### config.mk
export PLATFORM = asap7
export DESIGN_NAME = ide_pio_seq
export DESIGN_NICKNAME = d
export VERILOG_FILES = /design/src/rtl/sf500_pkg.sv /design/src/rtl/ide_pio_seq_sync2.sv /design/src/rtl/ide_pio_seq.sv
export SDC_FILE = /design/constraint.sdc
export NUM_CORES = 1
export LEC_CHECK = 0
export BUFFER_PORTS_ARGS = -buffer_cell BUFx2_ASAP7_75t_R
export CAP_MARGIN = 40
export CORE_UTILIZATION = 50
export CORNER = TC
export DETAILED_ROUTE_END_ITERATION = 8
export PLACE_DENSITY_LB_ADDON = 0.05
export SLEW_MARGIN = 25
export SYNTH_ARGS = -nofsm -noshare
export SYNTH_HDL_FRONTEND = slang
export SYNTH_SLANG_ARGS = --single-unit
### constraint.sdc
# times in ps, capacitances in fF
create_clock -name C14M -period 300 [get_ports C14M]
set_clock_uncertainty 20 [all_clocks]
set_input_delay 60 -clock C14M [delete_from_list [all_inputs] [get_ports C14M]]
set_output_delay 60 -clock C14M [all_outputs]
set_load 1 [all_outputs]
### src/rtl/sf500_pkg.sv
// Shared SF500 IDE definitions: sequencer state encoding, PIO mode-0 timing defaults
// and the register-address bit that selects the control block (CS1).
package sf500_pkg;

  typedef enum logic [2:0] {
    ST_IDLE,
    ST_SETUP,
    ST_STROBE,
    ST_ACK,
    ST_RECOVER
  } ide_state_t;

  // PIO mode 0 in 70 ns C14M cycles
  localparam int unsigned T1_CYC_DEF    = 2;
  localparam int unsigned T2_CYC_DEF    = 5;
  localparam int unsigned T2I_CYC_DEF   = 2;
  localparam int unsigned IORDY_TMO_DEF = 64;

  localparam int unsigned CS1_SEL_BIT = 3;

  function automatic int unsigned max4(input int unsigned a, input int unsigned b,
                                       input int unsigned c, input int unsigned d);
    int unsigned m;
    m = a;
    if (b > m) m = b;
    if (c > m) m = c;
    if (d > m) m = d;
    return m;
  endfunction

endpackage

### src/rtl/ide_pio_seq_sync2.sv
// Two-flop synchroniser for asynchronous CPU/drive strobes; resets to the idle level.
module sync2 #(
  parameter logic RST_VAL = 1'b1
) (
  input  logic clk,
  input  logic rst,
  input  logic d,
  output logic q
);

  logic meta;

  always_ff @(posedge clk) begin
    if (rst) begin
      meta <= RST_VAL;
      q    <= RST_VAL;
    end else begin
      meta <= d;
      q    <= meta;
    end
  end

endmodule

### src/rtl/ide_pio_seq.sv
// IDE/ATA PIO register-cycle sequencer for the SF500 IDE card.
// Optional IORDY stretching with timeout flag: define SF500_IDE_IORDY_EN.
module ide_pio_seq
  import sf500_pkg::*;
#(
  parameter int unsigned T1_CYC    = T1_CYC_DEF,
  parameter int unsigned T2_CYC    = T2_CYC_DEF,
  parameter int unsigned T2I_CYC   = T2I_CYC_DEF,
  parameter int unsigned IORDY_TMO = IORDY_TMO_DEF
) (
  input  logic       C14M,
  input  logic       RESET,
  input  logic       AS_CPU_n,
  input  logic       DS_n,
  input  logic       RW_n,
  input  logic       IDE_SEL,
  input  logic [3:0] REG_A,
  input  logic       IORDY,
  output logic       IDE_CS0_n,
  output logic       IDE_CS1_n,
  output logic [2:0] IDE_DA,
  output logic       IDE_DIOR_n,
  output logic       IDE_DIOW_n,
  output logic       IDE_BUF_OE_n,
  output logic       IDE_BUF_DIR,
  output logic       IDE_DTACK_n,
  output logic       BUSY
`ifdef SF500_IDE_IORDY_EN
  ,
  output logic       TMO_FLAG
`endif
);

  localparam int unsigned CNT_MAX = max4(T1_CYC, T2_CYC, T2I_CYC, IORDY_TMO);
  localparam int unsigned CW      = (CNT_MAX > 1) ? $clog2(CNT_MAX) : 1;

  ide_state_t    state, state_nx;
  logic [CW-1:0] cnt, cnt_nx;
  logic          as_s, ds_s, req_c;
  logic          rw_q, rw_nx;
  logic          cs0_nx, cs1_nx, dior_nx, diow_nx, oe_nx, dir_nx, dtack_nx, busy_nx;
  logic [2:0]    da_nx;

  sync2 u_sync_as (.clk(C14M), .rst(RESET), .d(AS_CPU_n), .q(as_s));
  sync2 u_sync_ds (.clk(C14M), .rst(RESET), .d(DS_n),     .q(ds_s));

  assign req_c = !as_s && !ds_s && IDE_SEL;

`ifdef SF500_IDE_IORDY_EN
  localparam int unsigned SCW = $clog2(IORDY_TMO + 1);
  logic           iordy_s, timeout_c, tmo_nx;
  logic [SCW-1:0] sc, sc_nx;

  sync2 u_sync_iordy (.clk(C14M), .rst(RESET), .d(IORDY), .q(iordy_s));
`else
  logic unused_iordy;
  assign unused_iordy = IORDY;
`endif

  // State register plus registered outputs
  always_ff @(posedge C14M) begin
    if (RESET) begin
      state        <= ST_IDLE;
      cnt          <= '0;
      rw_q         <= 1'b1;
      IDE_CS0_n    <= 1'b1;
      IDE_CS1_n    <= 1'b1;
      IDE_DA       <= '0;
      IDE_DIOR_n   <= 1'b1;
      IDE_DIOW_n   <= 1'b1;
      IDE_BUF_OE_n <= 1'b1;
      IDE_BUF_DIR  <= 1'b0;
      IDE_DTACK_n  <= 1'b1;
      BUSY         <= 1'b0;
`ifdef SF500_IDE_IORDY_EN
      sc           <= '0;
      TMO_FLAG     <= 1'b0;
`endif
    end else begin
      state        <= state_nx;
      cnt          <= cnt_nx;
      rw_q         <= rw_nx;
      IDE_CS0_n    <= cs0_nx;
      IDE_CS1_n    <= cs1_nx;
      IDE_DA       <= da_nx;
      IDE_DIOR_n   <= dior_nx;
      IDE_DIOW_n   <= diow_nx;
      IDE_BUF_OE_n <= oe_nx;
      IDE_BUF_DIR  <= dir_nx;
      IDE_DTACK_n  <= dtack_nx;
      BUSY         <= busy_nx;
`ifdef SF500_IDE_IORDY_EN
      sc           <= sc_nx;
      TMO_FLAG     <= tmo_nx;
`endif
    end
  end

  // Next-state and cycle counter
  always_comb begin
    state_nx = state;
    cnt_nx   = cnt;
`ifdef SF500_IDE_IORDY_EN
    sc_nx     = '0;
    timeout_c = 1'b0;
`endif
    case (state)
      ST_IDLE: begin
        if (req_c) begin
          state_nx = ST_SETUP;
          cnt_nx   = CW'(T1_CYC - 1);
        end
      end
      ST_SETUP: begin
        if (as_s) begin
          state_nx = ST_IDLE;
        end else if (cnt == '0) begin
          state_nx = ST_STROBE;
          cnt_nx   = CW'(T2_CYC - 1);
        end else begin
          cnt_nx = cnt - CW'(1);
        end
      end
      ST_STROBE: begin
        if (cnt != '0) begin
          cnt_nx = cnt - CW'(1);
`ifdef SF500_IDE_IORDY_EN
        end else if (iordy_s) begin
          state_nx = ST_ACK;
        end else if (sc == SCW'(IORDY_TMO)) begin
          state_nx  = ST_ACK;
          timeout_c = 1'b1;
        end else begin
          sc_nx = sc + SCW'(1);
        end
`else
        end else begin
          state_nx = ST_ACK;
        end
`endif
      end
      ST_ACK: begin
        if (as_s) begin
          state_nx = ST_RECOVER;
          cnt_nx   = CW'(T2I_CYC - 1);
        end
      end
      ST_RECOVER: begin
        if (cnt == '0) begin
          // A request already pending at the end of recovery starts without an idle gap
          if (req_c) begin
            state_nx = ST_SETUP;
            cnt_nx   = CW'(T1_CYC - 1);
          end else begin
            state_nx = ST_IDLE;
          end
        end else begin
          cnt_nx = cnt - CW'(1);
        end
      end
      default: state_nx = ST_IDLE;
    endcase
  end

  // Output next values, driven by the transition being taken
  always_comb begin
    rw_nx    = rw_q;
    cs0_nx   = IDE_CS0_n;
    cs1_nx   = IDE_CS1_n;
    da_nx    = IDE_DA;
    dior_nx  = IDE_DIOR_n;
    diow_nx  = IDE_DIOW_n;
    oe_nx    = IDE_BUF_OE_n;
    dir_nx   = IDE_BUF_DIR;
    dtack_nx = IDE_DTACK_n;
    busy_nx  = (state_nx != ST_IDLE);
`ifdef SF500_IDE_IORDY_EN
    tmo_nx   = TMO_FLAG | timeout_c;
`endif
    // Address/CS hold one cycle past the strobe release, or drop at once on abort
    if (state == ST_RECOVER || (state == ST_SETUP && state_nx == ST_IDLE)) begin
      cs0_nx = 1'b1;
      cs1_nx = 1'b1;
      da_nx  = '0;
      oe_nx  = 1'b1;
      dir_nx = 1'b0;
    end
    if (state_nx == ST_SETUP && state != ST_SETUP) begin
      rw_nx  = RW_n;
      da_nx  = REG_A[2:0];
      cs0_nx = REG_A[CS1_SEL_BIT];
      cs1_nx = ~REG_A[CS1_SEL_BIT];
      dir_nx = RW_n;
      oe_nx  = 1'b0;
    end
    if (state == ST_SETUP && state_nx == ST_STROBE) begin
      dior_nx = ~rw_q;
      diow_nx = rw_q;
    end
    if (state == ST_STROBE && state_nx == ST_ACK) begin
      dtack_nx = 1'b0;
    end
    if (state == ST_ACK && state_nx == ST_RECOVER) begin
      dior_nx  = 1'b1;
      diow_nx  = 1'b1;
      dtack_nx = 1'b1;
    end
  end

endmodule
# Word-level counts from Yosys, hierarchy flattened
# Index checks and enable logic that the tools add are counted.
# W data, S select, Z words.
[word_totals]
ff_bits = 25
latchBits = 0
ram_bits = 0
mem_bits_ro = 0
in_bits = 11
output_inout_bits = 11
memories = 0
[op_classes]
addsub = 1
n_mul = 0
n_div = 0
magnitude_cmp = 0
n_eq_ne = 12
shifts = 0
mux = 23
bitwise_logic = 2
n_reduce_logical = 19
[ops]
columns = ["cell", "count"]
rows = [
  ["$mux W6", 6],
  ["$pmux W6 S5", 1],
  ["$mux W3", 8],
  ["$pmux W3 S5", 1],
  ["$eq A3 B2 Y1 const B", 4],
  ["$logic_and A1 B1 Y1", 7],
  ["$mux W1", 7],
  ["$eq A3 B1 Y1 const B", 2],
  ["$eq A3 B3 Y1 const B", 2],
  ["$logic_not A3 Y1", 2],
  ["$logic_not A6 Y1", 1],
  ["$reduce_bool A6 Y1", 1],
  ["$sub A6 B1 Y6 const B", 1],
  ["$reduce_bool A5 Y1", 1],
  ["$ne A2 B2 Y1 const B", 2],
  ["$reduce_and A4 Y1", 1],
  ["$ne A3 B1 Y1 const B", 1],
  ["$reduce_bool A3 Y1", 1],
  ["$logic_not A1 Y1", 2],
  ["$ne A2 B1 Y1 const B", 1],
  ["$not A1 Y1", 2],
  ["$reduce_bool A2 Y1", 1],
  ["$reduce_or A2 Y1", 1],
  ["$logic_or A1 B1 Y1", 1],
]

# Longest topological paths before layout
# Gate-level depths: netlist of run 1.
[depth]
depth_word = 11
depth_mapped = 8
depth_no_buf = 5

# Modules after synthesis
# Synthesis of run 1 repeated with hierarchy kept, for this count alone.
[hier_totals]
hier_cells = 173
area_unflattened_um2 = 21.549
[modules_own_cells]
columns = ["mod", "n_inst", "cells_each", "area_each_um2", "seq_area_each_um2"]
rows = [
  ["ide_pio_seq", 1, 161, 19.537, 6.124],
  ["sync2", 2, 6, 1.006, 0.583],
]

# Least setup slack after synthesis of run 1
# No wires, ideal clock.
[synth_timing]
path_type = "register -> register"
startpoint = "register state[1]"
endpoint = "register IDE_BUF_DIR"
setup_time_ps = 21.4
arrival_ps = 232.8
t_required_ps = 258.6
path_slack_ps = 25.8
path_stages_with_launch = 8
n_path_buf = 2
period_less_slack_ps = 274.2
cell_sequence = "DFFHQNx1 > BUFx3 > NAND2x1 > NOR2x1 > OA21x2 > BUFx6f > OR3x1 > AOI21x1"
[synth_via]
elab_chain_cells = 7
word_cells_on_any_way = 20
classes_between = "eq/ne: 6; mux: 8; reduce/logical: 6"
[synth_lines]
columns = ["element", "line_no", "text"]
rows = [
  ["start: declaration", "ide_pio_seq.sv:37", "ide_state_t state, state_nx;"],
  ["start signal: assignment", "ide_pio_seq.sv:80", "state <= state_nx;"],
  ["$mux W3", "ide_pio_seq.sv:117", "end else if (cnt == '0) begin"],
  ["$mux W3", "ide_pio_seq.sv:115", "if (as_s) begin"],
  ["$pmux W3 S5", "ide_pio_seq.sv:107", "case (state)"],
  ["$logic_not A3 Y1", "ide_pio_seq.sv:181", "if (state == ST_RECOVER || (state == ST_SETUP && state_nx == ST_IDLE)) begin"],
  ["$logic_and A1 B1 Y1", "ide_pio_seq.sv:181", ""],
  ["$logic_or A1 B1 Y1", "ide_pio_seq.sv:181", ""],
  ["$reduce_bool A2 Y1 (no source line)", "-", ""],
  ["end signal: assignment", "ide_pio_seq.sv:89", "IDE_BUF_DIR <= dir_nx;"],
  ["end: declaration", "ide_pio_seq.sv:25", "output logic IDE_BUF_DIR,"],
]
# Parallel ways exist; a longest one is shown, timed or not.
# A chain may end at the register's enable or synchronous reset.

# Worst setup path in the final report of run 1
[layout_timing]
startpoint = "register state[1]"
endpoint = "register cnt[1]"
[layout_via]
elab_chain_cells = 3
word_cells_on_any_way = 11
classes_between = "eq/ne: 7; mux: 1; reduce/logical: 3"
[layout_lines]
columns = ["element", "line_no", "text"]
rows = [
  ["$eq A3 B3 Y1 (tied with other cells)", "ide_pio_seq.sv:107", ""],
  ["$reduce_bool A5 Y1 (no source line) (tied with other cells)", "-", ""],
  ["$reduce_and A4 Y1 (no source line)", "-", ""],
  ["end signal: assignment", "ide_pio_seq.sv:81", "cnt <= cnt_nx;"],
  ["end: declaration", "ide_pio_seq.sv:38", "logic [CW-1:0] cnt, cnt_nx;"],
]
# Parallel ways exist; a longest one is shown, timed or not.

==> impl_metrics.ini, run 1 <==
[finish]
largest_register_ffs = 6
nFillCells = 231
antennaDiodeCount = 0
final_common_cell = DFFHQNx1
largest_register = cnt
nNetsFinal = 200
drive_above_1_share_pct = 35.6
mostFrequentLayoutCells = DFFHQNx1, BUFx2, INVx1, NAND2x1, OR3x1
area_growth_pct = 13.7
reg_top3 = cnt x6, IDE_DA x3, state x3

[clock_network]
cts_hold_buf = 0
clk_pin_slew_worst_paths_ps = 42
cts_tree = built
htree_levels = 1
root_buffer = BUFx2
cts_setup_buffers = 0
cts.sinks = 25
cts_buffers = 3
ctsResizeCount = 0
clk_path_buf_depth = 2
clk_latency_ps = 50

[synthesis]
synth_fp_nets = 175
yosysSeqAreaShare_pct = 35.6
ys_types = 30
syn_inst = 164
ys_ff_latch = 25
syn-cell-area_um2 = 20.5
syn_area_per_cell_um2 = 0.125
synth_warnings = 1

[setup_path]
crit_buf_inv = 0
reg2reg_slack_ps = 15
critPathLaunchType = register
path_class = reg2reg
cpPeakStageDelay_ps = 89
crit_chain = XOR2x2 > NAND2x1 > AO221x1 > OA21x2 > OAI22x1
critPathSlowestCell = DFFHQNx1
cp_top_family = compound AO/OA/AOI/OAI gates
crit_fanout = 8
critPathRequiredTime_ps = 319
arrival_ps = 303
critPathCaptureType = register

[job]
cap_violations = 0

[die]
die_x_um = 8.40
design.core.area_um2 = 39.6
dieArea_um2 = 70.5
die_h_um = 8.40
fp-row-count = 23
pin_count = 22
start_util_pct = 51.7

[route]
ant_nets = 0
routedWlPerCell_um = 1.44
vias_per_cell = 6.05
drt_wl_total_um = 337
dr.pass1.iters = 4
drc = 0
drt_iter0_drc = 28
vias = 1415

[sta]
fin_crit_ps = 285
fin_crit_sh_pct = 94.9
worst_slew_pin_slew_ps = 81.8
setup_viol = 0
rsz0062_at_grt = no
tns_ps = 0
relSlewSlack_pct = 74.4
finalHoldViolations = 0
clock.fmax_mhz = 3510
setup_slack_ps = 15.4
slew_viol_final = 0

[placement]
place_ws_ps = 20.7
dp_hpwl_um = 261
place.gp.congestion = 0.474
port_buffers = 20

[power]
cellPowerDensity_mw_per_mm2 = 7690
p_switching_w = 0.0000500
p_clk_share_pct = 24.0
power_switching_share_pct = 27.9
p_int_w = 0.000129
pwr-share-seq_pct = 58.2
pwr-share-comb_pct = 17.8
p_leak_nw = 24.0
worst_ir_drop_vdd_uv = 2410
power_w = 0.000179

[global_route]
grt.total_usage_pct = 6.42
grt_max_degree = 14
grt.overflow.total = 0
grt_pass1_vias = 1342
grt_pass1_wl_um = 581

[min_path]
holdCritPathClass = in2reg

[run_status]
status = completed
-- stage by stage --
step                      hold WS [ps]  cell area [µm²]  instances  util, %
after floorplan                   25.7             20.5        164        -
after global placement            25.7             23.0        230     58.1
after detailed placement          26.1             23.0        230     58.1
after CTS                         3.82             23.3        234     58.8
after global routing              1.32             23.3        234     58.8
final                             4.45             23.3        234     58.8
-- worst register-to-register path: stages, from the launching register on --
cell and delay (ps):
DFFHQNx1 89, XOR2x2 49, NAND2x1 16, AO221x1 52, OA21x2 35, OAI22x1 14
-- logic make-up (layout without fill, tap and decap cells) --
group                     count (synthesis)  after routing  synth area share, %
AOI/OAI and AO/OA                        46             46                 25.4
xor gates and xnor gates                  3              3                 2.35
buffers and inverters                    32             56                 11.0
DFF                                      25             25                 35.6
and+or+nand+nor                          58             58                 25.7
-- layout make-up --
class                      instances  area (µm²)  share of cell area (%)
multi-input combinational        107        10.9                    47.0
sequential                        25        7.29                    31.3
timing repair buffer              32        2.51                    10.8
tap                               46        1.34                    5.76
inverter                          20       0.904                    3.88
clock buffer                       4       0.292                    1.25
-- cells in the mapped netlist --
cell | number | share of area, %
AND3x1 | 7 | 3.0
OR3x1 | 15 | 6.4
NOR2x1 | 3 | 1.3
AO21x1 | 12 | 5.1
BUFx3 | 2 | 0.85
BUFx2 | 4 | 1.4
AOI22x1 | 1 | 0.71
DFFHQNx1 | 25 | 36
AND2x2 | 5 | 2.1
INVx1 | 19 | 4.1
AO21x2 | 1 | 0.50
OA222x2 | 1 | 0.85
AOI21x1 | 6 | 3.4
INVx3 | 1 | 0.36
NAND2x1 | 17 | 7.3
AND2x4 | 1 | 0.71
AO221x1 | 1 | 0.71
OA21x2 | 9 | 4.5
XOR2x2 | 2 | 1.6
AOI211x1 | 2 | 1.7
XNOR2x2 | 1 | 0.78
OAI21x1 | 6 | 3.4
BUFx6f | 6 | 4.3
AND4x1 | 1 | 0.50
OAI22x1 | 3 | 2.1
OA211x2 | 4 | 2.3
OR2x2 | 5 | 2.1
OR4x1 | 2 | 1.0
NAND3x1 | 1 | 0.78
AND3x2 | 1 | 0.50
-- routing by layer --
metal / GRT usage (%) / vias to the layer above / wire length [µm]
M6: 0 / 0 / 0
M2: 14.6 / 727 / 133
M3: 12.6 / 74 / 163
M4: 1.98 / 16 / 27
M1: - / 598 / -
M7: 0 / - / 0
M5: 2.14 / 0 / 12
-- power groups by stage --
stage          Combinational, W  Clock (W)  Sequential (W)
6_report              0.0000319  0.0000429        0.000104
3_3_place_gp          0.0000316          0        0.000109
5_1_grt               0.0000334  0.0000472        0.000104
2_1_floorplan         0.0000270          0        0.000108
4_1_cts               0.0000318  0.0000446        0.000104
3_5_place_dp          0.0000318          0        0.000109
-- final timing paths --
| check | from | endpoint | cells after the start |
|---|---|---|---|
| max | state[1] | cnt[1] | 5 |
| min | AS_CPU_n | u_sync_as.meta | 2 |
| max reg2reg | state[1] | cnt[1] | 5 |
| min reg2reg | u_sync_ds.meta | u_sync_ds.q | 1 |
No activity file was read; power rests on OpenSTA's default activity.
==> inputs of run 2 (changes only) <==
- CORE_UTILIZATION: 50 -> 55
==> run 2 against run 1 <==
  * Setup slack got worse by 7.0 ps
  * Combinational power about the same
  * Cell area did not move
  * Fmax is 2.4% lower
  * Sequential share of layout area grew 0.063 points
  * Via count is 3.6% lower
  * First-iteration DRC count increased by 54%
  * Global-route usage is 0.22 points higher
  * Largest power group unchanged
==> impl_metrics.ini, run 2 (same netlist as run 1, synthesis figures left out) <==
[route]
vias = 1364
drt_iter0_drc = 43
vias_per_cell = 5.90
routedWlPerCell_um = 1.45
dr.pass1.iters = 3
drt_wl_total_um = 334
drc = 0
ant_nets = 0

[setup_path]
r2r-start = state[1]
arrival_ps = 307
critPathCaptureType = register
reg2reg_to = cnt[1]
crit_fanout = 9
critPathLaunchType = register
path_class = reg2reg
rr_worst_depth = 5
critPathRequiredTime_ps = 316
reg2reg_slack_ps = 8

[min_path]
hold_path_end = u_sync_as.meta
holdCritStartpoint = AS_CPU_n
whs_path_depth = 2
holdCritPathClass = in2reg

[finish]
multi_input_area_um2 = 10.9
nFillCells = 202
final_common_cell = DFFHQNx1
antennaDiodeCount = 0
reg_top3 = cnt x6, IDE_DA x3, state x3
nNetsFinal = 199
drive_above_1_share_pct = 35.8
mostFrequentLayoutCells = DFFHQNx1, BUFx2, INVx1, NAND2x1, OR3x1
seqCellArea_um2 = 7.30
area_growth_pct = 13.7
largest_register = cnt
largest_register_ffs = 6

[clock_network]
clk_path_buf_depth = 2
cts_buffers = 3
clk_pin_slew_worst_paths_ps = 45
cts.sinks = 25
root_buffer = BUFx2
cts_hold_buf = 0
cts_tree = built
clk_latency_ps = 51
htree_levels = 1

[power]
worst_ir_drop_vdd_uv = 2450
p_leak_nw = 24.1
cellPowerDensity_mw_per_mm2 = 8170

[global_route]
grt.total_usage_pct = 6.63
grt_pass1_vias = 1335
m4_usage_pct = 2.12
grt_util_m2_pct = 13.9
grt.overflow.total = 0
grt_pass1_wl_um = 568
grt_busiest_layer = M3
grt_max_degree = 15
grt_use_m3_pct = 14.6

[sta]
slew_viol_final = 0
worst_slew_pin_slew_ps = 85.7
setup_slack_ps = 8.39
rsz0062_at_grt = no
fin_crit_sh_pct = 97.2
clock.fmax_mhz = 3430
setup_viol = 0
tns_ps = 0
relSlewSlack_pct = 73.2
fin_crit_ps = 292
finalHoldViolations = 0

[die]
design.core.area_um2 = 35.9
die_h_um = 8.10
die_x_um = 8.10
start_util_pct = 57.0
fp-row-count = 22
pin_count = 22
dieArea_um2 = 65.6

[placement]
dp_hpwl_um = 273
place.gp.congestion = 0.496
place_ws_ps = 13.0
port_buffers = 20

[job]
cap_violations = 0

[run_status]
status = completed
==> run 2: changes by cell type in the layout (fill, tap and decap cells not counted), sizes merged <==
cell  delta
BUF      -1
==> run 2: through the flow <==
stage | cell area (µm²) | hold slack (ps) | power [W] | instances | utilization, %
finish | 23.3 | 2.95 | 0.000190 | 231 | 64.8
global placement | 22.8 | 26.1 | 0.000140 | 227 | 63.6
floorplan | 20.5 | 25.7 | 0.000135 | 164 | -
detailed placement | 22.8 | 26.0 | 0.000141 | 227 | 63.6
CTS | 23.3 | 3.37 | 0.000191 | 231 | 64.7
global route | 23.3 | 0.819 | 0.000195 | 231 | 64.8
==> run 2: area by class of cell <==
class                      instances  area share, %
tap                               44           5.51
sequential                        25           31.4
clock buffer                       4           1.82
inverter                          20           3.88
multi-input combinational        107           47.0
timing repair buffer              31           10.4
==> run 2: repair_timing <==
action,4_1_cts,5_1_grt
setup endpoints to repair,0,3
setup buffers,0,0
resized for setup,0,1
==> run 2: power by group <==
part / leakage, nW / internal [W] / switching [W]
logic: 18.1 / 0.0000138 / 0.0000178
registers: 5.49 / 0.000101 / 0.00000290
clock network: 0.512 / 0.0000244 / 0.0000298
total: 24.1 / 0.000140 / 0.0000505
==> run 2: routing by layer <==
metal / wire (µm) / vias up
M1: - / 596
M2: 133 / 702
M3: 167 / 56
M4: 25 / 10
M5: 7 / 0
M6: 0 / 0
M7: 0 / -
==> run 2: worst max path at each step <==
| stage | startpoint | end | slack (ps) | cells past startpoint |
|---|---|---|---|---|
| 6_report | state[1] | cnt[1] | 8 | 5 |
| 5_1_grt | state[1] | IDE_DA[2] | 0.3 | 5 |
| 4_1_cts | state[1] | cnt[1] | 6 | 5 |
| 3_5_place_dp | state[1] | cnt[1] | 13 | 5 |
| 3_3_place_gp | state[1] | cnt[1] | 15 | 5 |
| 2_1_floorplan | state[1] | IDE_BUF_DIR | 26 | 7 |
==> run 2: worst max-delay path, cell delays in order (launching register included) <==
cell	delay, ps
DFFHQNx1	91
XOR2x2	48
NAND2x1	16
AO221x1	53
OA21x2	34
OAI22x1	14
==> inputs of run 3 (changes only) <==
- CORE_UTILIZATION: 55 -> 31
==> run 3 against run 2 <==
  * Clock power rose by 4.1%
  * Register-to-register slack improved by 3 ps
  * Clock-buffer cell count did not move
  * Global-route usage fell by 1.9 points
  * Combinational power rose by 12%
==> impl_metrics.ini, run 3 (same netlist as run 1, synthesis figures left out) <==
[global_route]
grt_max_degree = 15
grt.total_usage_pct = 4.77
grt.overflow.total = 0
grt_pass1_vias = 1363
grt_pass1_wl_um = 616

[finish]
largest_register = cnt
mostFrequentLayoutCells = BUFx2, DFFHQNx1, INVx1, NAND2x1
fin_area_um2 = 24.2
reg_top3 = cnt x6, IDE_DA x3, state x3
area_growth_pct = 18.1
antennaDiodeCount = 0
drive_above_1_share_pct = 37.8
final_common_cell = BUFx2
largest_register_ffs = 6
nNetsFinal = 205

[placement]
place.gp.congestion = 0.488
port_buffers = 20
dp_hpwl_um = 295
placed_area_um2 = 23.6

[setup_path]
path_class = reg2reg
crit_fanout = 9
reg2reg_slack_ps = 11
critPathCaptureType = register
critPathLaunchType = register
r2r-start = state[1]
crit_start = state[1]
crit_end = cnt[1]
critPathRequiredTime_ps = 317
arrival_ps = 306
rr_worst_depth = 5
reg2reg_to = cnt[1]

[route]
vias = 1413
ant_nets = 0
drt_wl_total_um = 383
routedWlPerCell_um = 1.53
drt_iter0_drc = 36
vias_per_cell = 5.63
drc = 0
dr.pass1.iters = 2

[die]
pin_count = 22
start_util_pct = 32.3
fp-row-count = 29
die_x_um = 10.1
dieArea_um2 = 103
design.core.area_um2 = 63.4
die_h_um = 10.1

[clock_network]
cts_buffers = 3
clk_pin_slew_worst_paths_ps = 46
clk_latency_ps = 52
cts_tree = built
cts.sinks = 25
htree_levels = 1
clk_path_buf_depth = 2
cts_setup_buffers = 0
root_buffer = BUFx2

[min_path]
holdCritPathClass = in2reg

[sta]
slew_viol_final = 0
relSlewSlack_pct = 74.3
worst_slew_pin_slew_ps = 82.4
setup_viol = 0
fin_crit_ps = 289
finalHoldViolations = 0
whs_ps = 2.84
clock.fmax_mhz = 3470
tns_ps = 0
rsz0062_at_grt = no
fin_crit_sh_pct = 96.2

[run_status]
status = completed

[job]
cap_violations = 0

[power]
power_w = 0.000195
worst_ir_drop_vdd_uv = 2280
cellPowerDensity_mw_per_mm2 = 8060
p_leak_nw = 25.0
==> run 3: cell count changes in the layout (fill, tap and decap cells not counted) <==
cell   previous run  this run
BUFx2            23        25
BUFx3            11        15
==> run 3: final cells by class <==
class                   count  area, µm²
clock buffers               4      0.423
multi-input cells         107       10.9
fillers                   323       39.2
well taps                  58       1.69
inverters                  20      0.904
repair buffers             37       2.92
flip-flops and latches     25       7.30
==> run 3: how the worst min path moves through the flow <==
stage	from	endpoint	slack, ps	cells after the start
after floorplan	u_sync_as.meta	u_sync_as.q	26	1
after global placement	u_sync_ds.meta	u_sync_ds.q	26	1
after detailed placement	u_sync_as.meta	u_sync_as.q	26	1
after CTS	RESET	cnt[5]	2	2
after global routing	RESET	cnt[5]	3	2
final	RESET	cnt[5]	3	2
==> run 3: power by group <==
| group | switching, W | total (W) | internal [W] |
|---|---|---|---|
| combinational | 0.0000197 | 0.0000354 | 0.0000157 |
| clock | 0.0000319 | 0.0000563 | 0.0000244 |
| sequential | 0.00000182 | 0.000103 | 0.000101 |
| total | 0.0000534 | 0.000195 | 0.000142 |
==> run 3: stage by stage <==
step / instances / utilization, % / setup slack (ps)
after floorplan: 164 / - / 25.8
after global placement: 245 / 37.2 / 17.7
after detailed placement: 245 / 37.2 / 15.6
after CTS: 249 / 37.9 / 6.44
after global routing: 251 / 38.1 / 6.39
final: 251 / 38.1 / 11.5
==> run 3: per-layer routing <==
layer  track usage (%)  routed length [µm]  vias to the layer above
M1                   -                   -                      608
M2                9.88                 158                      762
M3                10.0                 188                       35
M4                1.70                  27                        8
M5                1.39                   8                        0
M6                   0                   0                        0
M7                   0                   0                        -
==> run 3: repair_timing <==
action                                 in CTS  in global routing
hold buffers                                0                  2
endpoints found under the hold margin       0                  2
gates resized for setup                     0                  1
setup endpoints to repair                   0                  1
==> run 3: worst max-delay path, stage by stage, from the launching register on <==
cell      delay (ps)
DFFHQNx2          90
XOR2x2            44
NAND2x1           16
AO221x1           53
OA21x2            35
OAI22x1           14
